===== src/rtl/uart_fifo_sync.sv =====
// Parametrised single-clock UART FIFO: threshold flag, sticky errors, flush.
// Define FIFO_FWFT_EN for first-word-fall-through reads.
module uart_fifo_sync #(
  parameter int WIDTH = 8,
  parameter int DEPTH = 128,
  parameter int ABITS = $clog2(DEPTH)
) (
  input  logic             clock,
  input  logic             reset,
  input  logic             flush,
  input  logic             clr_err,
  input  logic [WIDTH-1:0] data_in,
  input  logic             write_n,
  input  logic             read_n,
  input  logic [ABITS:0]   level,
  output logic [WIDTH-1:0] data_out,
  output logic [ABITS:0]   count,
  output logic             full,
  output logic             empty,
  output logic             half,
  output logic             overflow,
  output logic             underflow
);

  localparam logic [ABITS:0]   FULL_C = (ABITS+1)'(DEPTH);
  localparam logic [ABITS-1:0] LAST_C = ABITS'(DEPTH-1);

  logic [WIDTH-1:0] mem_q [DEPTH];
  logic [ABITS-1:0] wr_ptr_q, wr_ptr_d;
  logic [ABITS-1:0] rd_ptr_q, rd_ptr_d;
  logic [ABITS:0]   count_q, count_d;
  logic             ovf_q, ovf_d;
  logic             udf_q, udf_d;
  logic             rd_ok, wr_ok;
  logic             ovf_ev, udf_ev;

  assign full      = (count_q == FULL_C);
  assign empty     = (count_q == '0);
  assign half      = (count_q >= level);
  assign count     = count_q;
  assign overflow  = ovf_q;
  assign underflow = udf_q;

  // Flush swallows any same-cycle strobe, including its error events.
  always_comb begin
    rd_ok  = 1'b0;
    wr_ok  = 1'b0;
    ovf_ev = 1'b0;
    udf_ev = 1'b0;
    if (!flush) begin
      rd_ok  = !read_n && !empty;
      wr_ok  = !write_n && (!full || rd_ok);
      ovf_ev = !write_n && !wr_ok;
      udf_ev = !read_n && empty;
    end
  end

  always_comb begin
    wr_ptr_d = wr_ptr_q;
    rd_ptr_d = rd_ptr_q;
    count_d  = count_q;
    if (flush) begin
      wr_ptr_d = '0;
      rd_ptr_d = '0;
      count_d  = '0;
    end else begin
      if (wr_ok)
        wr_ptr_d = (wr_ptr_q == LAST_C) ? '0 : wr_ptr_q + 1'b1;
      if (rd_ok)
        rd_ptr_d = (rd_ptr_q == LAST_C) ? '0 : rd_ptr_q + 1'b1;
      unique case (1'b1)
        wr_ok && !rd_ok: count_d = count_q + 1'b1;
        rd_ok && !wr_ok: count_d = count_q - 1'b1;
        default:         count_d = count_q;
      endcase
    end
    ovf_d = ovf_ev || (ovf_q && !clr_err);
    udf_d = udf_ev || (udf_q && !clr_err);
  end

  always_ff @(posedge clock or posedge reset) begin
    if (reset) begin
      wr_ptr_q <= '0;
      rd_ptr_q <= '0;
      count_q  <= '0;
      ovf_q    <= 1'b0;
      udf_q    <= 1'b0;
    end else begin
      wr_ptr_q <= wr_ptr_d;
      rd_ptr_q <= rd_ptr_d;
      count_q  <= count_d;
      ovf_q    <= ovf_d;
      udf_q    <= udf_d;
    end
  end

  always_ff @(posedge clock) begin
    if (wr_ok)
      mem_q[wr_ptr_q] <= data_in;
  end

`ifdef FIFO_FWFT_EN
  assign data_out = mem_q[rd_ptr_q];
`else
  logic [WIDTH-1:0] dout_q, dout_d;

  always_comb begin
    dout_d = dout_q;
    if (rd_ok)
      dout_d = mem_q[rd_ptr_q];
  end

  always_ff @(posedge clock or posedge reset) begin
    if (reset)
      dout_q <= '0;
    else
      dout_q <= dout_d;
  end

  assign data_out = dout_q;
`endif

endmodule


===== config.mk =====
export PLATFORM = ihp-sg13g2
export DESIGN_NAME = uart_fifo_sync
export DESIGN_NICKNAME = d
export VERILOG_FILES = /design/src/rtl/uart_fifo_sync.sv
export SDC_FILE = /design/constraint.sdc
export NUM_CORES = 1
export LEC_CHECK = 0
export ABC_AREA = 1
export BUFFER_PORTS_ARGS = -buffer_cell sg13g2_buf_2
export CORE_MARGIN = 20
export CORE_UTILIZATION = 56
export CTS_CLUSTER_SIZE = 7
export DETAILED_ROUTE_END_ITERATION = 7
export PLACE_DENSITY = 0.78
export SYNTH_ARGS = -nofsm -noshare
export SYNTH_HDL_FRONTEND = slang
export SYNTH_SLANG_ARGS = --single-unit

===== constraint.sdc =====
create_clock -name clock -period 1.35 [get_ports clock]
set_input_delay 0.0675 -clock clock [delete_from_list [all_inputs] [get_ports clock]]
set_output_delay 0.0675 -clock clock [all_outputs]
set_load 0.01 [all_outputs]

===== ihp-sg13g2_excerpts/config.mk =====
# From ihp-sg13g2/config.mk (excerpt)
# The design's config.mk overrides what is set with ?=.
export DONT_USE_CELLS += \
sg13g2_lgcp_1 \
sg13g2_sighold \
sg13g2_slgcp_1 \
sg13g2_dfrbp_2
export IO_PLACER_V ?= Metal2
export IO_PLACER_H ?= Metal3
export CORE_MARGIN ?= 17.5
export PLACE_DENSITY ?= 0.65
export MIN_ROUTING_LAYER    ?= Metal2
export MAX_ROUTING_LAYER    ?= Metal5

===== ihp-sg13g2_excerpts/tech.lef =====
# From ihp-sg13g2/lef/sg13g2_tech.lef (excerpt)
LAYER Metal1
  TYPE ROUTING ;
  DIRECTION HORIZONTAL ;
  PITCH 0.42 ;
  WIDTH 0.16 ;
END Metal1
LAYER Metal2
  TYPE ROUTING ;
  DIRECTION VERTICAL ;
  PITCH 0.48 ;
  WIDTH 0.20 ;
END Metal2
LAYER Metal3
  TYPE ROUTING ;
  DIRECTION HORIZONTAL ;
  PITCH 0.42 ;
  WIDTH 0.20 ;
END Metal3
LAYER Metal4
  TYPE ROUTING ;
  DIRECTION VERTICAL ;
  PITCH 0.48 ;
  WIDTH 0.20 ;
END Metal4
LAYER Metal5
  TYPE ROUTING ;
  DIRECTION HORIZONTAL ;
  PITCH 0.42 ;
  WIDTH 0.20 ;
END Metal5
# From ihp-sg13g2/lef/sg13g2_stdcell.lef (excerpt)
SITE CoreSite
  CLASS CORE ;
  SIZE 0.48 BY 3.78 ;
END CoreSite

===== ihp-sg13g2_excerpts/setRC.tcl =====
# From ihp-sg13g2/setRC.tcl (excerpt)
# kohm/um and pF/um, for estimates until the routed wires are extracted.
set_layer_rc -layer Metal2 -resistance 2.53519E-03 -capacitance 1.69121E-04
set_layer_rc -layer Metal3 -resistance 1.54329E-03 -capacitance 1.82832E-04
set_layer_rc -layer Metal4 -resistance 6.31424E-04 -capacitance 1.66454E-04
set_layer_rc -layer Metal5 -resistance 6.84051E-04 -capacitance 8.57431E-05
set_wire_rc -signal -resistance 2.07259E-03 -capacitance 1.73072E-04
set_wire_rc -clock -resistance 2.48603E-03 -capacitance 1.44812E-04

===== ihp-sg13g2_excerpts/cells.lib =====
/* Excerpt of the cell library that the flow read, with its values unchanged. It holds, for a
   selection of cell families, the type with the most total area after synthesis (run 1). It also
   covers part of the worst setup path after synthesis (run 1). Some of that path's arcs have their
   delay table, in full. The other tables are samples, cut to their first index points. Everything
   else is left out. */
/* ihp-sg13g2/lib/sg13g2_stdcell_typ_1p20V_25C.lib */
library (sg13g2_stdcell_typ_1p20V_25C) {
  delay_model : table_lookup;
  capacitive_load_unit (1,pf);
  leakage_power_unit : "1pW";
  time_unit : "1ns";
  voltage_unit : "1V";
  input_threshold_pct_fall : 50;
  input_threshold_pct_rise : 50;
  nom_temperature : 25;
  nom_voltage : 1.2;
  output_threshold_pct_fall : 50;
  output_threshold_pct_rise : 50;
  slew_lower_threshold_pct_fall : 20;
  slew_lower_threshold_pct_rise : 20;
  slew_upper_threshold_pct_fall : 80;
  slew_upper_threshold_pct_rise : 80;
  operating_conditions (sg13g2_stdcell_typ_1p20V_25C) {
    process : 1;
    temperature : 25;
    voltage : 1.2;
  }
  power_lut_template (POWER_7x7ds1) {
    variable_1 : input_transition_time;
    variable_2 : total_output_net_capacitance;
  }
  lu_table_template (TIMING_DELAY_7x7ds1) {
    variable_1 : input_net_transition;
    variable_2 : total_output_net_capacitance;
  }
  power_lut_template (passive_POWER_7x1ds1) {
    variable_1 : input_transition_time;
  }
  cell (sg13g2_dfrbpq_1) {
    area : 48.9888;
    cell_leakage_power : 510.516;
    pin (Q) {
      direction : "output";
      function : "IQ";
    }
    pin (CLK) {
      direction : "input";
      capacitance : 0.00276968;
      internal_power () {
        rise_power (passive_POWER_7x1ds1) {
          index_1 ("0.0186, 0.0966, 0.174");
          values ( \
            "0.0110468, 0.0106605, 0.0106869" \
          );
        }
      }
    }
    pin (D) {
      direction : "input";
      capacitance : 0.00141962;
    }
    pin (RESET_B) {
      direction : "input";
      capacitance : 0.00508666;
    }
    ff (IQ,IQN) {
      clear : "RESET_B'";
      clocked_on : "CLK";
      next_state : "D";
    }
  }
  cell (sg13g2_nand2_1) {
    area : 7.2576;
    cell_leakage_power : 81.2456;
    pin (Y) {
      direction : "output";
      function : "!(A*B)";
      timing () {
        related_pin : "A";
        timing_sense : negative_unate;
        timing_type : combinational;
        cell_fall (TIMING_DELAY_7x7ds1) {
          index_1 ("0.0186, 0.0966, 0.174, 0.3294, 0.6408, 1.263, 2.5074");
          index_2 ("0.001, 0.0234, 0.039, 0.0648, 0.108, 0.18, 0.3");
          values ( \
            "0.0301493, 0.124142, 0.187883, 0.29313, 0.469409, 0.762919, 1.25192", \
            "0.0529312, 0.165599, 0.230177, 0.335584, 0.511926, 0.805905, 1.2946", \
            "0.0657727, 0.201198, 0.27019, 0.377409, 0.55381, 0.84744, 1.33675", \
            "0.083334, 0.257155, 0.338092, 0.455491, 0.636576, 0.930417, 1.41947", \
            "0.108238, 0.339725, 0.442995, 0.58445, 0.789091, 1.09727, 1.58804", \
            "0.142924, 0.458353, 0.594399, 0.778627, 1.03151, 1.38982, 1.91688", \
            "0.191579, 0.617376, 0.80621, 1.05328, 1.38733, 1.84044, 2.47157" \
          );
        }
      }
    }
    pin (A) {
      direction : "input";
      capacitance : 0.00288593;
    }
    pin (B) {
      direction : "input";
      capacitance : 0.00297812;
    }
  }
  cell (sg13g2_nor2_2) {
    area : 10.8864;
    pin (Y) {
      direction : "output";
      function : "!(A+B)";
      timing () {
        related_pin : "B";
        timing_sense : negative_unate;
        timing_type : combinational;
        cell_rise (TIMING_DELAY_7x7ds1) {
          index_1 ("0.0186, 0.0966, 0.174, 0.3294, 0.6408, 1.263, 2.5074");
          index_2 ("0.001, 0.0234, 0.039, 0.0648, 0.108, 0.18, 0.3");
          values ( \
            "0.0310609, 0.0993172, 0.144975, 0.219761, 0.344584, 0.552478, 0.899323", \
            "0.0515849, 0.133242, 0.179925, 0.255235, 0.380412, 0.588677, 0.935714", \
            "0.062146, 0.161613, 0.212425, 0.289809, 0.415365, 0.623506, 0.970105", \
            "0.0767924, 0.204997, 0.266687, 0.354271, 0.486423, 0.696637, 1.04305", \
            "0.0960221, 0.26652, 0.346924, 0.456857, 0.612191, 0.839146, 1.19266", \
            "0.121341, 0.34647, 0.454533, 0.599503, 0.797765, 1.07213, 1.46405", \
            "0.153764, 0.45101, 0.594452, 0.790402, 1.05603, 1.41106, 1.90204" \
          );
        }
      }
    }
    pin (A) {
      direction : "input";
      capacitance : 0.00580332;
    }
    pin (B) {
      direction : "input";
      capacitance : 0.00560432;
    }
  }
  cell (sg13g2_o21ai_1) {
    area : 9.072;
    cell_leakage_power : 126.64;
    pin (Y) {
      direction : "output";
      function : "!((A1+A2)*B1)";
      internal_power () {
        related_pin : "B1";
        rise_power (POWER_7x7ds1) {
          index_1 ("0.0186, 0.0966, 0.174");
          index_2 ("0.001, 0.0234");
          values ( \
            "0.00172614, 0.00224959", \
            "0.00156982, 0.00200902", \
            "0.00172095, 0.00186158" \
          );
        }
      }
    }
    pin (A1) {
      direction : "input";
      capacitance : 0.00337155;
    }
    pin (A2) {
      direction : "input";
      capacitance : 0.0033406;
    }
    pin (B1) {
      direction : "input";
      capacitance : 0.00320963;
    }
  }
}

# == Cells and area after synthesis (run 1), for the excerpt's cell types ==
# synth_cells_by_type
cell,count,area_um2
dfrbpq_1,1056,51732.2
o21ai_1,1096,9942.9
nand2_1,1336,9696.2
nor2_2,8,87.1
other types (27),2253,20853.1
all cells,5749,92311.4

# == Cell delays on the worst setup path before layout (run 1) ==
# Ideal clock, no wire load.
# synth_path_start
path_kind,register -> register
launch_clock_arrival_ns,0.0000
# synth_arcs
cell,arc,edge_in_out,input_slew_ns,output_load_pF,arc_delay_ns
dfrbpq_1,CLK -> Q,rise -> rise,0.0000,0.0187,0.1988
buf_8,A -> X,rise -> rise,0.0851,0.0150,0.0937
inv_2,A -> Y,rise -> fall,0.0242,0.0116,0.0315
nor2_1,B -> Y,fall -> rise,0.0245,0.0029,0.0487
nand2_1,A -> Y,rise -> fall,0.0440,0.0055,0.0575
nor2_2,B -> Y,fall -> rise,0.0475,0.0186,0.0962
nand2_2,A -> Y,rise -> fall,0.0969,0.0055,0.0606
nand2_2,A -> Y,fall -> rise,0.0432,0.0201,0.0572
nand2_2,A -> Y,rise -> fall,0.0577,0.0084,0.0562
buf_8,A -> X,fall -> fall,0.0441,0.0451,0.0908
xnor2_1,B -> Y,fall -> rise,0.0330,0.0050,0.0764
nor2b_2,B_N -> Y,rise -> rise,0.0740,0.0079,0.1261
nand2_2,A -> Y,rise -> fall,0.0570,0.0116,0.0637
nand3_1,A -> Y,fall -> rise,0.0575,0.0088,0.0630
nand4_1,A -> Y,rise -> fall,0.0580,0.0057,0.1086
nand2_1,A -> Y,fall -> rise,0.1066,0.0057,0.0636
nand2_2,A -> Y,rise -> fall,0.0502,0.0028,0.0406
nand3_1,A -> Y,fall -> rise,0.0275,0.0057,0.0421
nand2_2,A -> Y,rise -> fall,0.0471,0.0014,0.0364
# synth_path_end
arrival_ns,1.4117
t_required_ns,1.2312
slack_ns,-0.1805

==> results.py, run 1 <==
metrics = {
    "run_status": {
        "status": "complete, but fails checks",
        "violations": "max-fanout violations, negative setup slack",
    },
    "synthesis": {
        "synthFlopType": "dfrbpq_1",
        "syn_area_um2": 92300,
        "synth_warnings": 1,
        "synth_area_leader_cell": "dfrbpq_1",
        "ys_seq_area_share_pct": 56.0,
        "ys_top_cells_by_count": "nand2_1 (1336), o21ai_1 (1096), dfrbpq_1 (1056)",
        "netlist_top_cells_area": "dfrbpq_1 (56%), o21ai_1 (11%), nand2_1 (11%)",
        "synth_most_common_cell": "nand2_1",
        "synth_cell_types": 31,
        "ys_ff_latch": 1056,
        "syn_avg_cell_area_um2": 16.1,
        "synth_cells": 5749,
        "synth_top_area_share_pct": 56.0,
    },
    "critical_path": {
        "path_max_fanout": 8,
        "worst_r2r_path_depth": 14,
        "arrival_ns": 2.20,
        "end_kind": "flop",
        "critPathLaunchType": "flop",
        "crit_type": "flop to flop",
        "cp.required_ns": 1.60,
        "rrSetupSlack_ns": -0.60,
    },
    "clock_tree": {
        "cts_buffers": 200,
        "cts.clk_slew.worst_paths_ns": 0.03,
        "clkLatencyLatePin_ns": 0.42,
        "clockBufferDepth": 4,
        "cts_tree": "done",
        "cts-root-buf": "buf_16",
        "cts.sinks": 1056,
        "htreeDepth": 5,
    },
    "cells_and_area": {
        "fillers": 6039,
        "final_core_utilization_pct": 76.0,
        "final_cells": 7656,
        "syn_to_final_growth_pct": 33.8,
        "final_area_um2": 123000,
        "fin_nets": 7663,
        "drive_gt1_share_pct": 19.6,
    },
    "detailed_routing": {
        "drt_iter0_markers": 4506,
        "avgRoutedWirePerCell_um": 31.7,
        "drt_wl_total_mm": 242,
        "drcViolationCount": 0,
        "ant_nets": 0,
        "vias": 49000,
        "viasPerCell": 6.40,
        "dr.pass1.iters": 5,
    },
    "sta": {
        "timing_hold_violations_final": 0,
        "slew_headroom_pct": 83.0,
        "slew_violations": 0,
        "setup_viol": 1049,
        "worst_pin_slew_ns": 0.427,
        "fmax_mhz": 512,
        "finalCriticalPeriod_ns": 1.95,
        "skew_ns": 0.0122,
        "fin_ws_ns": -0.604,
        "final.period_utilization_pct": 145,
        "drv_fanout": 2,
        "rsz0062_at_grt": "yes",
    },
    "floorplan": {
        "rows": 106,
        "die_y_um": 446,
        "die_w_um": 446,
        "core_area_um2": 163000,
        "initial_core_util_pct": 56.8,
        "io-pin-count": 43,
        "well_tap_count": 0,
        "die_area_um2": 199000,
    },
    "place": {
        "dp_cells": 7313,
        "dpl_cell_area_um2": 108000,
        "place.gp.congestion": 0.499,
        "dp_hpwl_mm": 165,
        "portBuffers": 42,
    },
    "power": {
        "p_leak_nw": 3590,
        "peakVddDrop_mv": 29.9,
        "powerDensity_nw_per_um2": 739,
        "combPwrFrac_pct": 16.1,
        "switching_share_pct": 21.2,
        "p_clk_share_pct": 36.2,
        "p_total_mw": 91.3,
        "seqPwrFrac_pct": 47.7,
        "power_switching_mw": 19.4,
        "internal_power_mw": 71.9,
    },
    "hold_path": {
        "min_path_type": "primary input to flop",
        "worst_hold_path.num_cells": 5,
    },
    "grt": {
        "grt_pass1_vias": 46300,
        "grt_pass1_wl_mm": 346,
        "track_usage_pct": 14.8,
        "grt_overflow": 0,
        "antenna_found_initial": 0,
        "grt_max_degree": 17,
    },
    "run": {
        "maxCapViolCount": 0,
    },
}
-- cells by family after synthesis --
family	after synthesis	synth area share [%]
muxes	6	0.118
and+or+nand+nor	2523	22.1
DFF	1056	56.0
xor gates and xnor gates	5	0.0786
other	1	0.00786
buffers and inverters	695	6.89
AOI/OAI and AO/OA	1463	14.7
-- state kept, by name (all words and copies together) (netlist names) --
register   cells
rd_ptr_q       7
mem_q       1024
underflow      1
overflow       1
wr_ptr_q       7
count          8
data_out       8
-- power by group through the flow --
stage | Clock, mW | Combinational [mW] | Sequential (mW)
floorplan | 0 | 6.79 | 43.7
global placement | 0 | 12.1 | 43.8
global route | 34.1 | 15.7 | 43.6
detailed placement | 0 | 12.3 | 43.8
CTS | 32.8 | 13.7 | 43.5
finish | 33.1 | 14.7 | 43.5
-- timing repair --
item,CTS,global route
hold buffers,7,0
gates resized for setup,306,275
hold endpoints to repair,13,0
setup buffers,99,51
pin swaps,94,71
endpoints found under the setup margin,1045,1055
-- stage by stage --
stage               setup TNS, ns  worst slack (ns)  hold slack, ns
global route              -427.21            -0.664          0.0177
global placement          -136.51            -0.565           0.220
detailed placement        -182.84            -0.753           0.228
finish                    -346.22            -0.604          0.0838
CTS                       -173.14            -0.431         0.00748
floorplan                  -11.37            -0.150           0.149
-- cell type report --
cell class	count	area [um2]	share of cell area (%)
Clock inverter	1	5.44	0.00441
Clock buffer	215	9520	7.71
Multi-Input combinational cell	3997	35800	29.0
Sequential cell	1056	51700	41.9
Timing Repair Buffer	1294	18500	15.0
Antenna cell	1	5.44	0.00441
Inverter	68	446	0.361
Tie cell	1024	7430	6.02
-- layout by cell type (no fill, tap or decap), types with 5 or more instances in the layout --
master and n:
o21ai_1 1096, dfrbpq_1 1047, tiehi 1024, nand2_1 984, nand3_1 598, buf_1 456, nand2b_1 455, nand2_2 362
buf_8 285, buf_16 268, buf_2 261, buf_4 232, a21oi_1 214, a22oi_1 92, inv_1 57, nor2_1 44
a21oi_2 33, a221oi_1 22, nor3_1 22, nor2_2 21, nor3_2 15, dfrbpq_2 9, dlygate4sd3_1 7, mux2_1 6
a21o_1 6, inv_2 5, nand3b_1 5, xnor2_1 5
-- worst paths after layout --
| check | from | endpoint |
|---|---|---|
| max | rd_ptr_q[0] | data_out[2] |
| min | data_in[0] | mem_q[105][0] |
| max reg2reg | rd_ptr_q[0] | data_out[2] |
| min reg2reg | mem_q[60][1] | mem_q[60][1] |
| max in group asynchronous | reset | data_out[0] |
| min in group asynchronous | reset | overflow |
-- worst max-delay path, cell delays in order, from the launching register on --
cell and delay [ns]:
dfrbpq_2 0.20, buf_8 0.09, nor2_2 0.15, buf_2 0.14
buf_4 0.13, buf_8 0.10, a22oi_1 0.09, a21oi_1 0.12
nor3_1 0.08, nor3_2 0.12, buf_2 0.11, o21ai_1 0.11
nand3_1 0.08, nand3_1 0.14, o21ai_1 0.13
-- per-layer routing --
metal	vias up	GRT usage [%]	wire, um
Metal1	22900	-	-
Metal2	22900	36.3	117000
Metal3	3072	22.8	99800
Metal4	86	1.50	24500
Metal5	-	0.0548	1070
No activity file was read; power rests on OpenSTA's default activity.
==> run 2, diff against run 1 <==
--- a/config.mk
+++ b/config.mk
@@ -12,6 +12,7 @@
 export CTS_CLUSTER_SIZE = 7
 export DETAILED_ROUTE_END_ITERATION = 7
 export PLACE_DENSITY = 0.78
+export REMOVE_ABC_BUFFERS = 1
 export SYNTH_ARGS = -nofsm -noshare
 export SYNTH_HDL_FRONTEND = slang
 export SYNTH_SLANG_ARGS = --single-unit
==> run 2 against run 1 <==
  * The flow still finishes with violations (max-fanout violations, negative setup slack)
  * Combinational power about the same
  * First-iteration DRC count up 24%
  * Global-route usage increased by 0.20 points
  * Highest routed layer unchanged
  * Largest power group unchanged
  * Cell count is 0.88% higher
  * Non-clock buffer count rose by 74
==> results.py, run 2 (synthesized netlist as in run 1, its figures left out) <==
metrics = {
    "run_status": {
        "status": "complete, but fails checks",
        "violations": "max-fanout violations, negative setup slack",
    },
    "detailed_routing": {
        "drcViolationCount": 0,
        "dr.pass1.iters": 5,
        "avgRoutedWirePerCell_um": 34.0,
        "viasPerCell": 6.70,
        "drt_wl_total_mm": 263,
        "ant_nets": 0,
        "drt_iter0_markers": 5571,
        "vias": 51700,
    },
    "cells_and_area": {
        "drive_gt1_share_pct": 19.9,
        "final_core_utilization_pct": 77.9,
        "final_area_um2": 127000,
        "multi_input_area_um2": 35800,
        "syn_to_final_growth_pct": 37.2,
        "fillers": 5476,
        "largest_reg_flops": 1024,
        "regMostFlops": "mem_q",
        "regArea_um2": 51700,
        "fin_nets": 7737,
        "antenna_cells_inserted": 0,
        "layout_common_cells": "o21ai_1 (1096), dfrbpq_1 (1050), tiehi (1024)",
        "final_common_cell": "o21ai_1",
    },
    "clock_tree": {
        "clkLatencyLatePin_ns": 0.42,
        "cts.clk_slew.worst_paths_ns": 0.03,
        "htreeDepth": 5,
        "cts_tree": "done",
        "cts-root-buf": "buf_16",
        "cts.sinks": 1056,
        "clockBufferDepth": 4,
        "cts_buffers": 200,
    },
    "place": {
        "place.gp.congestion": 0.511,
        "portBuffers": 42,
        "pre_cts_slack_ns": -0.783,
        "dp_hpwl_mm": 164,
        "dpl_cell_area_um2": 109000,
    },
    "sta": {
        "timing_hold_violations_final": 0,
        "skew_ns": 0.0154,
        "worst_pin_slew_ns": 0.644,
        "fin_ws_ns": -0.588,
        "setup_viol": 1052,
        "finalCriticalPeriod_ns": 1.94,
        "final.period_utilization_pct": 144,
        "slew_violations": 0,
        "rsz0062_at_grt": "yes",
        "slew_headroom_pct": 74.3,
        "fmax_mhz": 516,
        "drv_fanout": 1,
        "setup_tns_ns": -370.14,
    },
    "grt": {
        "grt_pass1_wl_mm": 351,
        "track_usage_pct": 15.0,
        "antenna_found_initial": 0,
        "grt_pass1_vias": 46600,
        "grt_overflow": 0,
        "grt_max_degree": 17,
    },
    "critical_path": {
        "rrSetupSlack_ns": -0.59,
        "path_max_fanout": 7,
        "end_kind": "flop",
        "crit_type": "flop to flop",
        "critPathLaunchType": "flop",
        "cp.required_ns": 1.58,
        "arrival_ns": 2.17,
    },
    "floorplan": {
        "die_area_um2": 199000,
        "die_w_um": 446,
        "rows": 106,
        "die_y_um": 446,
        "well_tap_count": 0,
        "core_area_um2": 163000,
        "io-pin-count": 43,
        "initial_core_util_pct": 56.8,
    },
    "power": {
        "powerDensity_nw_per_um2": 723,
        "peakVddDrop_mv": 32.6,
        "p_leak_nw": 3550,
    },
    "run": {
        "maxCapViolCount": 0,
    },
    "hold_path": {
        "min_path_type": "primary input to async pin",
    },
}
## run 2: final cells by class
cell class / instances / area share, %
flip-flops and latches: 1056 / 40.9
tie cells: 1024 / 5.87
clock buffers: 209 / 7.49
repair buffers: 1368 / 17.2
clock inverters: 1 / 0.00430
inverters: 68 / 0.338
multi-input cells: 3997 / 28.3
## run 2: worst paths after layout
path	from	to	cells past startpoint
setup / recovery	count[5]	mem_q[27][3]	16
hold / removal	reset	count[3]	2
setup reg to reg	count[5]	mem_q[27][3]	16
hold reg to reg	mem_q[100][7]	mem_q[100][7]	2
max in group asynchronous	reset	rd_ptr_q[3]	3
min in group clock	flush	rd_ptr_q[1]	4
## run 2: per-layer routing
metal / routed length [um] / global-route usage [%]
Metal5: 1030 / 0.00856
Metal2: 123000 / 37.6
Metal4: 35600 / 1.08
Metal3: 103000 / 22.8
## run 2: repair_timing
item                        CTS  global route
setup buffers                90            73
resized for setup           552           428
pin swaps                   102           110
setup endpoints to repair  1048          1051
hold endpoints to repair     12             0
hold buffers                  9             0
## run 2: critical path: stages, from the launching register on
cell and delay, ns:
dfrbpq_1 0.19, nor2_2 0.07, nand2_2 0.05, nand2b_2 0.09, nand2_2 0.06, nand2_2 0.13, buf_1 0.11, buf_2 0.08
nor3_2 0.14, inv_2 0.07, buf_2 0.09, nor2_2 0.07, buf_8 0.12, buf_16 0.10, nand2_2 0.07, buf_8 0.11
o21ai_1 0.21
## run 2: where the power goes
group	internal, mW	switching [mW]	total, mW
clock network	22.5	10.8	33.3
registers	43.2	0.382	43.6
logic	6.13	8.56	14.7
## run 2: stage by stage
| stage | power (mW) | cells | hold WS [ns] |
|---|---|---|---|
| final | 91.5 | 7723 | 0.112 |
| after CTS | 89.5 | 7665 | 0.0190 |
| after global routing | 93.4 | 7723 | 0.0481 |
| after global placement | 55.7 | 7357 | 0.216 |
| after detailed placement | 55.9 | 7361 | 0.222 |
| after floorplan | 49.1 | 6145 | 0.123 |
